<file path="src/rtl/i2s_speaker_tx_pkg.sv">
// Shared constants for the I2S speaker transmitter.
// Sample width, frame counter width, slot geometry and clock tap positions.
package i2s_speaker_tx_pkg;

    localparam int SAMPLE_W  = 16;
    localparam int DIV_W     = 10;
    localparam int SLOT_BITS = 32;
    localparam int DATA_BITS = 16;

    // Counter taps: mclk = clk/4, sclk = clk/16, lrck = clk/1024
    localparam int MCLK_BIT  = 1;
    localparam int SCLK_BIT  = 3;
    localparam int LRCK_BIT  = 9;

endpackage

</file>
<file path="src/rtl/i2s_clk_gen.sv">
// Free-running frame counter and registered I2S clock decode.
// Ports: clk_i, rst_ni, cnt_o (frame position), mclk_o, sclk_o, lrck_o, sample_req_o.
module i2s_clk_gen #(
    parameter int DIV_W = i2s_speaker_tx_pkg::DIV_W
) (
    input  logic             clk_i,
    input  logic             rst_ni,
    output logic [DIV_W-1:0] cnt_o,
    output logic             mclk_o,
    output logic             sclk_o,
    output logic             lrck_o,
    output logic             sample_req_o
);
    import i2s_speaker_tx_pkg::*;

    localparam logic [DIV_W-1:0] ONE     = 1;
    // Decoding one count early lets the registered pulse line up with cnt == max
    localparam logic [DIV_W-1:0] REQ_PRE = {{(DIV_W-1){1'b1}}, 1'b0};

    logic [DIV_W-1:0] cnt_q;
    logic [DIV_W-1:0] cnt_d;
    logic             mclk_q;
    logic             sclk_q;
    logic             lrck_q;
    logic             req_q;

    always_comb begin
        cnt_d = cnt_q + ONE;
    end

    always_ff @(posedge clk_i or negedge rst_ni) begin
        if (!rst_ni) begin
            cnt_q  <= '0;
            mclk_q <= 1'b0;
            sclk_q <= 1'b0;
            lrck_q <= 1'b0;
            req_q  <= 1'b0;
        end else begin
            cnt_q  <= cnt_d;
            mclk_q <= cnt_q[MCLK_BIT];
            sclk_q <= cnt_q[SCLK_BIT];
            lrck_q <= cnt_q[LRCK_BIT];
            req_q  <= (cnt_q == REQ_PRE);
        end
    end

    assign cnt_o        = cnt_q;
    assign mclk_o       = mclk_q;
    assign sclk_o       = sclk_q;
    assign lrck_o       = lrck_q;
    assign sample_req_o = req_q;

endmodule

</file>
<file path="src/rtl/i2s_speaker_tx.sv">
// I2S transmitter: sample attenuation/mute, per-frame holding registers, serialiser.
// Ports: clk, rst (async low), en, mute, volume, audio_left/right in; mclk, sclk, lrck, sdin, sample_req out.
module i2s_speaker_tx #(
    parameter int SAMPLE_W = i2s_speaker_tx_pkg::SAMPLE_W,
    parameter int DIV_W    = i2s_speaker_tx_pkg::DIV_W
) (
    input  logic                clk,
    input  logic                rst,
    input  logic                en,
    input  logic                mute,
    input  logic [2:0]          volume,
    input  logic [SAMPLE_W-1:0] audio_left,
    input  logic [SAMPLE_W-1:0] audio_right,
    output logic                mclk,
    output logic                sclk,
    output logic                lrck,
    output logic                sdin,
    output logic                sample_req
);
    import i2s_speaker_tx_pkg::*;

    localparam logic [4:0] DATA_LAST = 5'(DATA_BITS);

    logic [DIV_W-1:0]    cnt;
    logic [SAMPLE_W-1:0] proc_l;
    logic [SAMPLE_W-1:0] proc_r;
    logic [SAMPLE_W-1:0] hold_l_q;
    logic [SAMPLE_W-1:0] hold_l_d;
    logic [SAMPLE_W-1:0] hold_r_q;
    logic [SAMPLE_W-1:0] hold_r_d;
    logic [SAMPLE_W-1:0] word;
    logic [SAMPLE_W-1:0] shifted;
    logic [4:0]          slot_b;
    logic                slot_r;
    logic                bit_start;
    logic                data_bit;
    logic                sdin_q;
    logic                sdin_d;

    i2s_clk_gen #(
        .DIV_W(DIV_W)
    ) u_clk_gen (
        .clk_i       (clk),
        .rst_ni      (rst),
        .cnt_o       (cnt),
        .mclk_o      (mclk),
        .sclk_o      (sclk),
        .lrck_o      (lrck),
        .sample_req_o(sample_req)
    );

    always_comb begin
        proc_l = '0;
        proc_r = '0;
        if (!mute) begin
            proc_l = $signed(audio_left) >>> volume;
            proc_r = $signed(audio_right) >>> volume;
        end
    end

    // sample_req is high exactly while cnt is at the end of the frame
    always_comb begin
        hold_l_d = hold_l_q;
        hold_r_d = hold_r_q;
        if (sample_req) begin
            hold_l_d = proc_l;
            hold_r_d = proc_r;
        end
    end

    assign slot_r    = cnt[LRCK_BIT];
    assign slot_b    = cnt[LRCK_BIT-1:SCLK_BIT+1];
    assign bit_start = (cnt[SCLK_BIT:0] == '0);
    assign word      = slot_r ? hold_r_q : hold_l_q;

    // Slot bit b (1..DATA_BITS) carries the word MSB first; bit 0 is the I2S delay
    always_comb begin
        shifted  = word << (slot_b - 5'd1);
        data_bit = 1'b0;
        if (slot_b != 5'd0 && slot_b <= DATA_LAST) begin
            data_bit = shifted[SAMPLE_W-1];
        end
    end

    // Disabling clears sdin at once; enabling waits for the next bit boundary
    always_comb begin
        sdin_d = sdin_q;
        if (!en) begin
            sdin_d = 1'b0;
        end else if (bit_start) begin
            sdin_d = data_bit;
        end
    end

    always_ff @(posedge clk or negedge rst) begin
        if (!rst) begin
            hold_l_q <= '0;
            hold_r_q <= '0;
            sdin_q   <= 1'b0;
        end else begin
            hold_l_q <= hold_l_d;
            hold_r_q <= hold_r_d;
            sdin_q   <= sdin_d;
        end
    end

    assign sdin = sdin_q;

endmodule
</file>
<file path="config.mk">
export PLATFORM = asap7
export DESIGN_NAME = i2s_speaker_tx
export DESIGN_NICKNAME = d
export VERILOG_FILES = /design/src/rtl/i2s_speaker_tx_pkg.sv /design/src/rtl/i2s_clk_gen.sv /design/src/rtl/i2s_speaker_tx.sv
export SDC_FILE = /design/constraint.sdc
export NUM_CORES = 1
export LEC_CHECK = 0
export ABC_AREA = 1
export BUFFER_PORTS_ARGS = -buffer_cell BUFx4_ASAP7_75t_R
export CAP_MARGIN = 20
export CORE_AREA = 1 1 15.9 16.1
export CORNER = BC
export DETAILED_ROUTE_END_ITERATION = 8
export DIE_AREA = 0 0 16.9 17.1
export GPL_ROUTABILITY_DRIVEN = 0
export HOLD_SLACK_MARGIN = 6.0
export PLACE_DENSITY_LB_ADDON = 0.25
export SYNTH_ARGS = -nofsm -noshare
export SYNTH_HDL_FRONTEND = slang
export SYNTH_SLANG_ARGS = --single-unit
export TNS_END_PERCENT = 50
</file>
<file path="constraint.sdc">
# times in ps, capacitances in fF
create_clock -name clk -period 165 [get_ports clk]
set_input_delay 8.25 -clock clk [delete_from_list [all_inputs] [get_ports clk]]
set_output_delay 8.25 -clock clk [all_outputs]
set_load 1 [all_outputs]
</file>
# [Word-level counts from Yosys, hierarchy flattened]
# Cells that the tools add are included.
[totals] reg_bits=47
[op_classes] shifts=3 magnitude_cmp=1 eq_ne=2 addsub=2 n_reduce_logical=3 n_mux=6
[ops] cell="16-bit 2-to-1 mux" n=3
[ops] cell="16-bit by 3-bit >>> shifter with 16-bit output" n=2
[ops] cell="16-bit by 5-bit left shift with 16-bit output" n=1
[ops] cell="10-bit by 1-bit adder with 10-bit output, second input constant" n=1
[ops] cell="10-bit == test, second input constant" n=1
[ops] cell="5-bit less-or-equal comparator, second input constant" n=1
[ops] cell="5-bit nonzero test" n=1
[ops] cell="5-bit by 1-bit subtractor with 5-bit output, second input constant" n=1
[ops] cell="4-bit logical NOT" n=1
[ops] cell="1-bit 2-to-1 mux" n=3
[ops] cell="2-bit by 1-bit inequality test with 1-bit output, second input constant" n=1
[ops] cell="1-bit logical AND" n=1

# [Depth between registers and ports, before layout]
# Gate-level depths: netlist (run 1).
[logic_depth] ltp_word=5 ltp_mapped=10 mapped_depth_nobuf=8

# [By module]
# From an unflattened synthesis (run 1), not the netlist that was laid out.
[hier_totals] hier_cells=437 area_unflattened_um2=55.214
[modules_own_cells] module="i2s_speaker_tx" instances=1 seq_area_each_um2=12.510 cells_each=378 area_each_um2=45.635
[modules_own_cells] module="i2s_clk_gen" instances=1 seq_area_each_um2=5.307 cells_each=59 area_each_um2=9.579

# [Least setup slack after synthesis (run 1)]
# Ideal clock, no wire load.
[synth_timing] path_type="register to register" startpoint="reg u_clk_gen.cnt_q[0], in the netlist u_clk_gen.cnt_o[0]" endpoint="reg u_clk_gen.cnt_q[9], in the netlist u_clk_gen.cnt_o[9]" n_path_buf=0 setup_slack_ps=-15.0 required_ps=150.3 stages_incl_launch_ff=8 setup_ps=14.7 t_arrival_ps=165.4 path_cell_list="DFFASRHQNx1 NOR2x2 AND3x2 AND2x4 NAND2x1 NOR2x1 NAND2x1 XOR2x2"
[synth_between] elab_chain_cells=1
[synth_rtl] element="start: declaration" line="i2s_clk_gen.sv:20" rtl="logic [DIV_W-1:0] cnt_q;"
[synth_rtl] element="start signal: assignment" line="i2s_clk_gen.sv:39" rtl="cnt_q <= cnt_d;"
[synth_rtl] element="10-bit by 1-bit adder with 10-bit output" line="i2s_clk_gen.sv:28" rtl="cnt_d = cnt_q + ONE;"
[synth_rtl] element="net u_clk_gen.cnt_d[9]" line="i2s_clk_gen.sv:21" rtl="logic [DIV_W-1:0] cnt_d;"
# The timed path passes the listed nets, and every way through them passes these cells.
# A chain may end at the register's enable or synchronous reset.

# [Worst setup path in the final report (run 1)]
# Same ends and word-level chain as after synthesis.

==> results of run 1 <==
[kinds of logic (layout without fill, tap and decap cells)]
kind of cell	count (synthesis)	in the layout
XOR/XNOR	9	9
other	1	47
buffers and inverters	74	148
AND/OR/NAND/NOR	137	137
flip-flops	47	47
AO/OA/AOI/OAI	155	155
[cell usage after synthesis]
cell,n,area share [%]
AND2x2,18,2.9
AND2x4,2,0.54
AND3x1,1,0.16
AND3x2,1,0.19
AND4x1,1,0.19
AND5x1,2,0.43
AO21x1,50,8.1
AO21x2,4,0.76
AOI21x1,29,6.3
BUFx12f,2,0.97
BUFx2,11,1.5
BUFx3,9,1.5
BUFx4f,3,0.65
BUFx6f,3,0.81
DFFASRHQNx1,47,33
INVx1,40,3.2
INVx2,5,0.54
INVx5,1,0.19
NAND2x1,46,7.4
NAND2x2,1,0.27
NAND3x1,6,1.8
NOR2x1,57,9.2
NOR2x2,2,0.54
OA211x2,3,0.65
OA21x2,20,3.8
OAI21x1,28,6.0
OAI22x1,21,5.7
TIEHIx1,1,0.081
XOR2x2,9,2.7
[critical path, cell delays in order (launching register included)]
cell and delay, ps:
DFFASRHQNx1 50, NOR2x2 13, AND3x4 19, AND2x4 15, NAND2x2 8, NOR2x1 11, NAND2x1 14, XOR2x2 26
[timing repair]
| action | in CTS | in global routing |
|---|---|---|
| setup buffers | 3 | 1 |
| hold buffers | 9 | 1 |
| resized for setup | 9 | 2 |
| setup endpoints to repair | 3 | 4 |
| pin swaps | 0 | 4 |
| hold endpoints to repair | 56 | 1 |
[registers in the layout (all words and copies together) (netlist names)]
name,count
u_clk_gen.sample_req_o,1
hold_r_q,16
hold_l_q,16
u_clk_gen.lrck_o,1
u_clk_gen.cnt_o,10
u_clk_gen.mclk_o,1
sdin,1
u_clk_gen.sclk_o,1
[stage by stage]
stage          setup slack (ps)  hold WS [ps]  instances  TNS [ps]
2_1_floorplan            -15.04        -8.654        469    -26.06
3_3_place_gp             -8.065         25.82        632    -9.496
3_5_place_dp             -10.67         25.76        632    -13.04
4_1_cts                  -6.166         6.194        651    -12.29
5_1_grt                  -11.65         6.512        653    -38.80
6_report                 -6.195         8.176        653    -17.57
[cell type report]
class / instances / area, um^2 / area share (%)
Multi-Input combinational cell: 301 / 31.46 / 47.18
Tap cell: 110 / 3.208 / 4.810
Clock buffer: 5 / 0.5103 / 0.7652
Timing Repair Buffer: 95 / 9.317 / 13.97
Clock inverter: 2 / 0.1604 / 0.2405
Tie cell: 47 / 2.056 / 3.083
Inverter: 46 / 2.158 / 3.236
Sequential cell: 47 / 17.82 / 26.72
[power by group through the flow]
stage | Clock [mW] | Sequential, mW | Combinational (mW)
after floorplan | 0 | 0.347 | 0.178
after global placement | 0 | 0.348 | 0.237
after detailed placement | 0 | 0.348 | 0.238
after CTS | 0.229 | 0.338 | 0.243
after global routing | 0.245 | 0.339 | 0.255
final | 0.225 | 0.339 | 0.241
[path summary, 6_finish.rpt]
| check | endpoint | slack, ps | depth (start not counted) |
|---|---|---|---|
| setup / recovery | u_clk_gen.cnt_o[9] | -6 | 7 |
| hold / removal | hold_l_q[1] | 8 | 5 |
| setup reg to reg | u_clk_gen.cnt_o[9] | -6 | 7 |
| hold reg to reg | hold_l_q[9] | 40 | 1 |
| max in group asynchronous | hold_l_q[2] | 109 | 3 |
| min in group asynchronous | u_clk_gen.lrck_o | 17 | 3 |
[routing by layer]
| metal | GRT usage [%] | up-vias |
|---|---|---|
| M7 | 0 | - |
| M5 | 0.8270 | 0 |
| M3 | 9.420 | 77 |
| M1 | - | 1580 |
| M4 | 1.719 | 11 |
| M6 | 0 | 0 |
| M2 | 11.89 | 2091 |
==> results.json, run 1 <==
{
  "p_sw_share_pct": 34.86,
  "htree_num_levels": 2,
  "timing_hold_violations_final": 0,
  "clk_pin_slew_ps": 21,
  "synth_compound_area_share_pct": 31.25,
  "max-vdd-ir-drop_v": 0.004013,
  "layout_common_cells": "NOR2x1, AO21x1, BUFx4, DFFASRHQNx1, TIEHIx1",
  "diodes": 0,
  "p_clk_share_pct": 27.9,
  "synthesis.area_um2": 54.03,
  "startpoint": "u_clk_gen.cnt_o[0]",
  "period_minus_slack_ps": 171.2,
  "core_area_um2": 220.5,
  "grt_pass1_vias": 3750,
  "port_buffers": 43,
  "hold_start": "audio_left[3]",
  "clock-sinks": 47,
  "hold_class": "in -> reg",
  "crit_type": "reg -> reg",
  "mostFrequentLayoutCell": "NOR2x1",
  "drt_pass1_iterations": 4,
  "p_total_mw": 0.8045,
  "viasPerCell": 5.757,
  "fin_ws_ps": -6.195,
  "fin_area_um2": 66.69,
  "root_buffer": "BUFx4",
  "tritoncts": "done",
  "worst_pin_slew_ps": 167.7,
  "cap_violations": 0,
  "top_layer": "M5",
  "area_growth_syn_to_layout_pct": 23.42,
  "ys.warnings.count": 1,
  "grt_overflow": 0,
  "cts_made_buffers": 5,
  "rsz0062_at_grt": "true",
  "die_area_um2": 289.0,
  "fin_crit_sh_pct": 103.8,
  "synth-xor-area-share_pct": 2.671,
  "p_switching_mw": 0.2805,
  "synth-seq-cells": 47,
  "crit_fanout": 2,
  "cp.arrival_ps": 202,
  "p_leak_nw": 41.37,
  "start_util_pct": 24.50,
  "syn-instance-count": 423,
  "rr_startpoint": "u_clk_gen.cnt_o[0]",
  "final.fill_count": 1067,
  "die_w_um": 16.90,
  "comb_power_share_pct": 30.0,
  "grt_pass1_wl_um": 1851,
  "wl_m4_um": 56,
  "drt_iter0_drc": 88,
  "synth_comb_area_leader": "compound AO/OA/AOI/OAI gates",
  "grt_usage_pct": 4.883,
  "wl_per_cell_um": 1.689,
  "pin_count": 44,
  "seq_power_share_pct": 42.1,
  "placed_area_um2": 64.52,
  "synth.avg_cell_area_um2": 0.1277,
  "power_density_nw_per_um2": 12060,
  "internal_power_mw": 0.5240,
  "grt_start_max_net_pins": 48,
  "drt-m2-wl_um": 505,
  "cp.required_ps": 196,
  "clock_skew_ps": 3.371,
  "drv_slew": 0,
  "setup_violations": 3,
  "cp-end-kind": "flop",
  "status": "finished, violations left",
  "crit_path_start_kind": "flop",
  "synth_cell_type_count": 29,
  "clk_latency_ps": 45,
  "die_h_um": 17.10,
  "violations": "setup timing",
  "num_rows": 55,
  "synth-simple-area-share_pct": 23.69,
  "clock_path_buffers": 2,
  "hpwl_um": 926.4,
  "relSlewSlack_pct": 47.58,
  "synth_adder_area_share_pct": 0,
  "fin_util_pct": 30.24,
  "drive_above_1_share_pct": 31.68,
  "ant_nets": 0,
  "ys_seq_area_share_pct": 32.97,
  "fmax_mhz": 5841,
  "dr_wl_m3_um": 530,
  "vias": 3759,
  "drcViolationCount": 0,
  "wirelength_um": 1103,
  "finalNetCount": 582
}
No activity file was read; power rests on OpenSTA's default activity.
==> run 2: changes to the inputs <==
--- a/config.mk
+++ b/config.mk
@@ -8,10 +8,11 @@
 export ABC_AREA = 1
 export BUFFER_PORTS_ARGS = -buffer_cell BUFx4_ASAP7_75t_R
 export CAP_MARGIN = 20
-export CORE_AREA = 1 1 15.9 16.1
+export CORE_AREA = 1 1 11.9 12.1
 export CORNER = BC
+export CTS_BUF_LIST = BUFx8_ASAP7_75t_R BUFx16f_ASAP7_75t_R
 export DETAILED_ROUTE_END_ITERATION = 8
-export DIE_AREA = 0 0 16.9 17.1
+export DIE_AREA = 0 0 12.9 13.1
 export GPL_ROUTABILITY_DRIVEN = 0
 export HOLD_SLACK_MARGIN = 6.0
 export PLACE_DENSITY_LB_ADDON = 0.25
==> results.json, run 2 (synthesized netlist as in run 1, its figures left out) <==
{
  "status": "finished, violations left",
  "violations": "setup timing",
  "p_clk_share_pct": 34.1,
  "slowest_delay_ps": 55,
  "crit_chain": "AND3x2 > BUFx3 > NAND2x1 > XOR2x2 > NOR2x1 > OAI21x1 > OAI21x1",
  "crit_slowest_cell": "DFFASRHQNx1",
  "crit_type": "reg -> reg",
  "clock-sinks": 47,
  "fin_util_pct": 57.05,
  "area_growth_syn_to_layout_pct": 23.77,
  "layout.cells.non_filler": 618,
  "finalNetCount": 577,
  "cp.arrival_ps": 195,
  "crit_fanout": 4,
  "wl_per_cell_um": 1.597,
  "timing_hold_violations_final": 0,
  "period_minus_slack_ps": 171.7,
  "fin_ws_ps": -6.682,
  "drt_pass1_iterations": 4,
  "wirelength_um": 987,
  "comb_power_share_pct": 27.2,
  "cp-end-kind": "flop",
  "die_h_um": 13.10,
  "viasPerCell": 6.199,
  "grt_overflow": 0,
  "core_area_um2": 117.2,
  "port_buffers": 43,
  "clock_path_buffers": 2,
  "hold_slack_ps": 10.58,
  "hpwl_um": 791.8,
  "clk_pin_slew_ps": 13,
  "power_density_nw_per_um2": 13180,
  "internal_power_mw": 0.6130,
  "pin_count": 44,
  "grt_pass1_vias": 3656,
  "drv_slew": 0,
  "max-vdd-ir-drop_v": 0.009566,
  "clock_skew_ps": 1.927,
  "drive_above_1_share_pct": 33.09,
  "cp.required_ps": 188,
  "layout_common_cells": "NOR2x1, AO21x1, DFFASRHQNx1, TIEHIx1, BUFx4",
  "clk_latency_ps": 37,
  "root_buffer": "BUFx8",
  "setup_violations": 3,
  "grt_pass1_wl_um": 1640,
  "p_switching_mw": 0.2687,
  "mostFrequentLayoutCell": "NOR2x1",
  "die_w_um": 12.90,
  "crit_top_cell": "OAI21x1",
  "drcViolationCount": 0,
  "seq_power_share_pct": 38.7,
  "htree_num_levels": 2,
  "drt_iter0_drc": 17,
  "die_area_um2": 169.0,
  "grt_usage_pct": 7.406,
  "worst_pin_slew_ps": 157.4,
  "cts_made_buffers": 5,
  "start_util_pct": 46.09,
  "tritoncts": "done",
  "fin_crit_sh_pct": 104.0,
  "relSlewSlack_pct": 50.83,
  "cap_violations": 0,
  "crit_path_start_kind": "flop",
  "grt_start_max_net_pins": 48,
  "hold_class": "in -> reg",
  "p_leak_nw": 42.87,
  "place_inst": 599,
  "vias": 3831,
  "p_sw_share_pct": 30.48,
  "ant_nets": 0,
  "diodes": 0,
  "rsz0062_at_grt": "true",
  "fmax_mhz": 5825,
  "num_rows": 40
}
## run 2: metrics by stage
step	area, um^2	setup TNS (ps)	worst slack (ps)	power (mW)
floorplan	56.15	-26.06	-15.04	0.5254
global placement	63.50	-6.915	-6.915	0.5825
detailed placement	63.50	-10.86	-9.395	0.5839
CTS	65.74	-8.442	-5.409	0.8866
global route	66.88	-24.26	-11.20	0.9095
finish	66.88	-16.10	-6.682	0.8817
## run 2: power groups by stage
stage | Clock [mW] | Combinational (mW) | Sequential [mW]
2_1_floorplan | 0 | 0.178 | 0.347
3_3_place_gp | 0 | 0.235 | 0.348
6_report | 0.301 | 0.240 | 0.341
3_5_place_dp | 0 | 0.236 | 0.348
5_1_grt | 0.316 | 0.252 | 0.341
4_1_cts | 0.305 | 0.240 | 0.341
## run 2: area by class of cell
class	instances	area, um^2
Sequential cell	47	17.82
Fill cell	679	50.34
Tap cell	80	2.333
Timing Repair Buffer	89	9.215
Multi-Input combinational cell	301	32.06
Clock inverter	1	0.05832
Timing Repair inverter	1	0.08748
Inverter	46	2.202
Clock buffer	6	1.050
Tie cell	47	2.056
## run 2: per-layer routing
| layer | track usage, % | vias up | wire length (um) |
|---|---|---|---|
| M1 | - | 1570 | - |
| M2 | 16.23 | 2106 | 372 |
| M3 | 16.00 | 136 | 523 |
| M4 | 2.037 | 19 | 70 |
| M5 | 1.739 | 0 | 21 |
| M6 | 0 | 0 | 0 |
| M7 | 0 | - | 0 |
## run 2: what timing repair did
action                     CTS  global route
gates cloned                 1             2
pin swaps                    2             4
hold endpoints to repair    53             0
setup endpoints to repair    3             3
setup buffers                2             0
hold buffers                 8             0
gates resized for setup     10            21
## run 2: worst max-delay path, delay by kind of cell (launching register included)
family | cells | cell delay (ps)
flops | 1 | 55
buf+inv | 1 | 15
xor+xnor | 1 | 21
compound gates | 2 | 18
simple gates | 3 | 48
## run 2: final timing paths
path                                    startpoint               end  slack, ps  cells after the start
worst min register to register         hold_l_q[9]       hold_l_q[9]         41                      1
worst max register to register  u_clk_gen.cnt_o[5]              sdin         -7                      7
worst max-delay path            u_clk_gen.cnt_o[5]              sdin         -7                      7
worst min-delay path                            en              sdin         11                      5
max in group asynchronous                      rst       hold_r_q[3]        105                      3
min in group asynchronous                      rst  u_clk_gen.lrck_o         25                      3
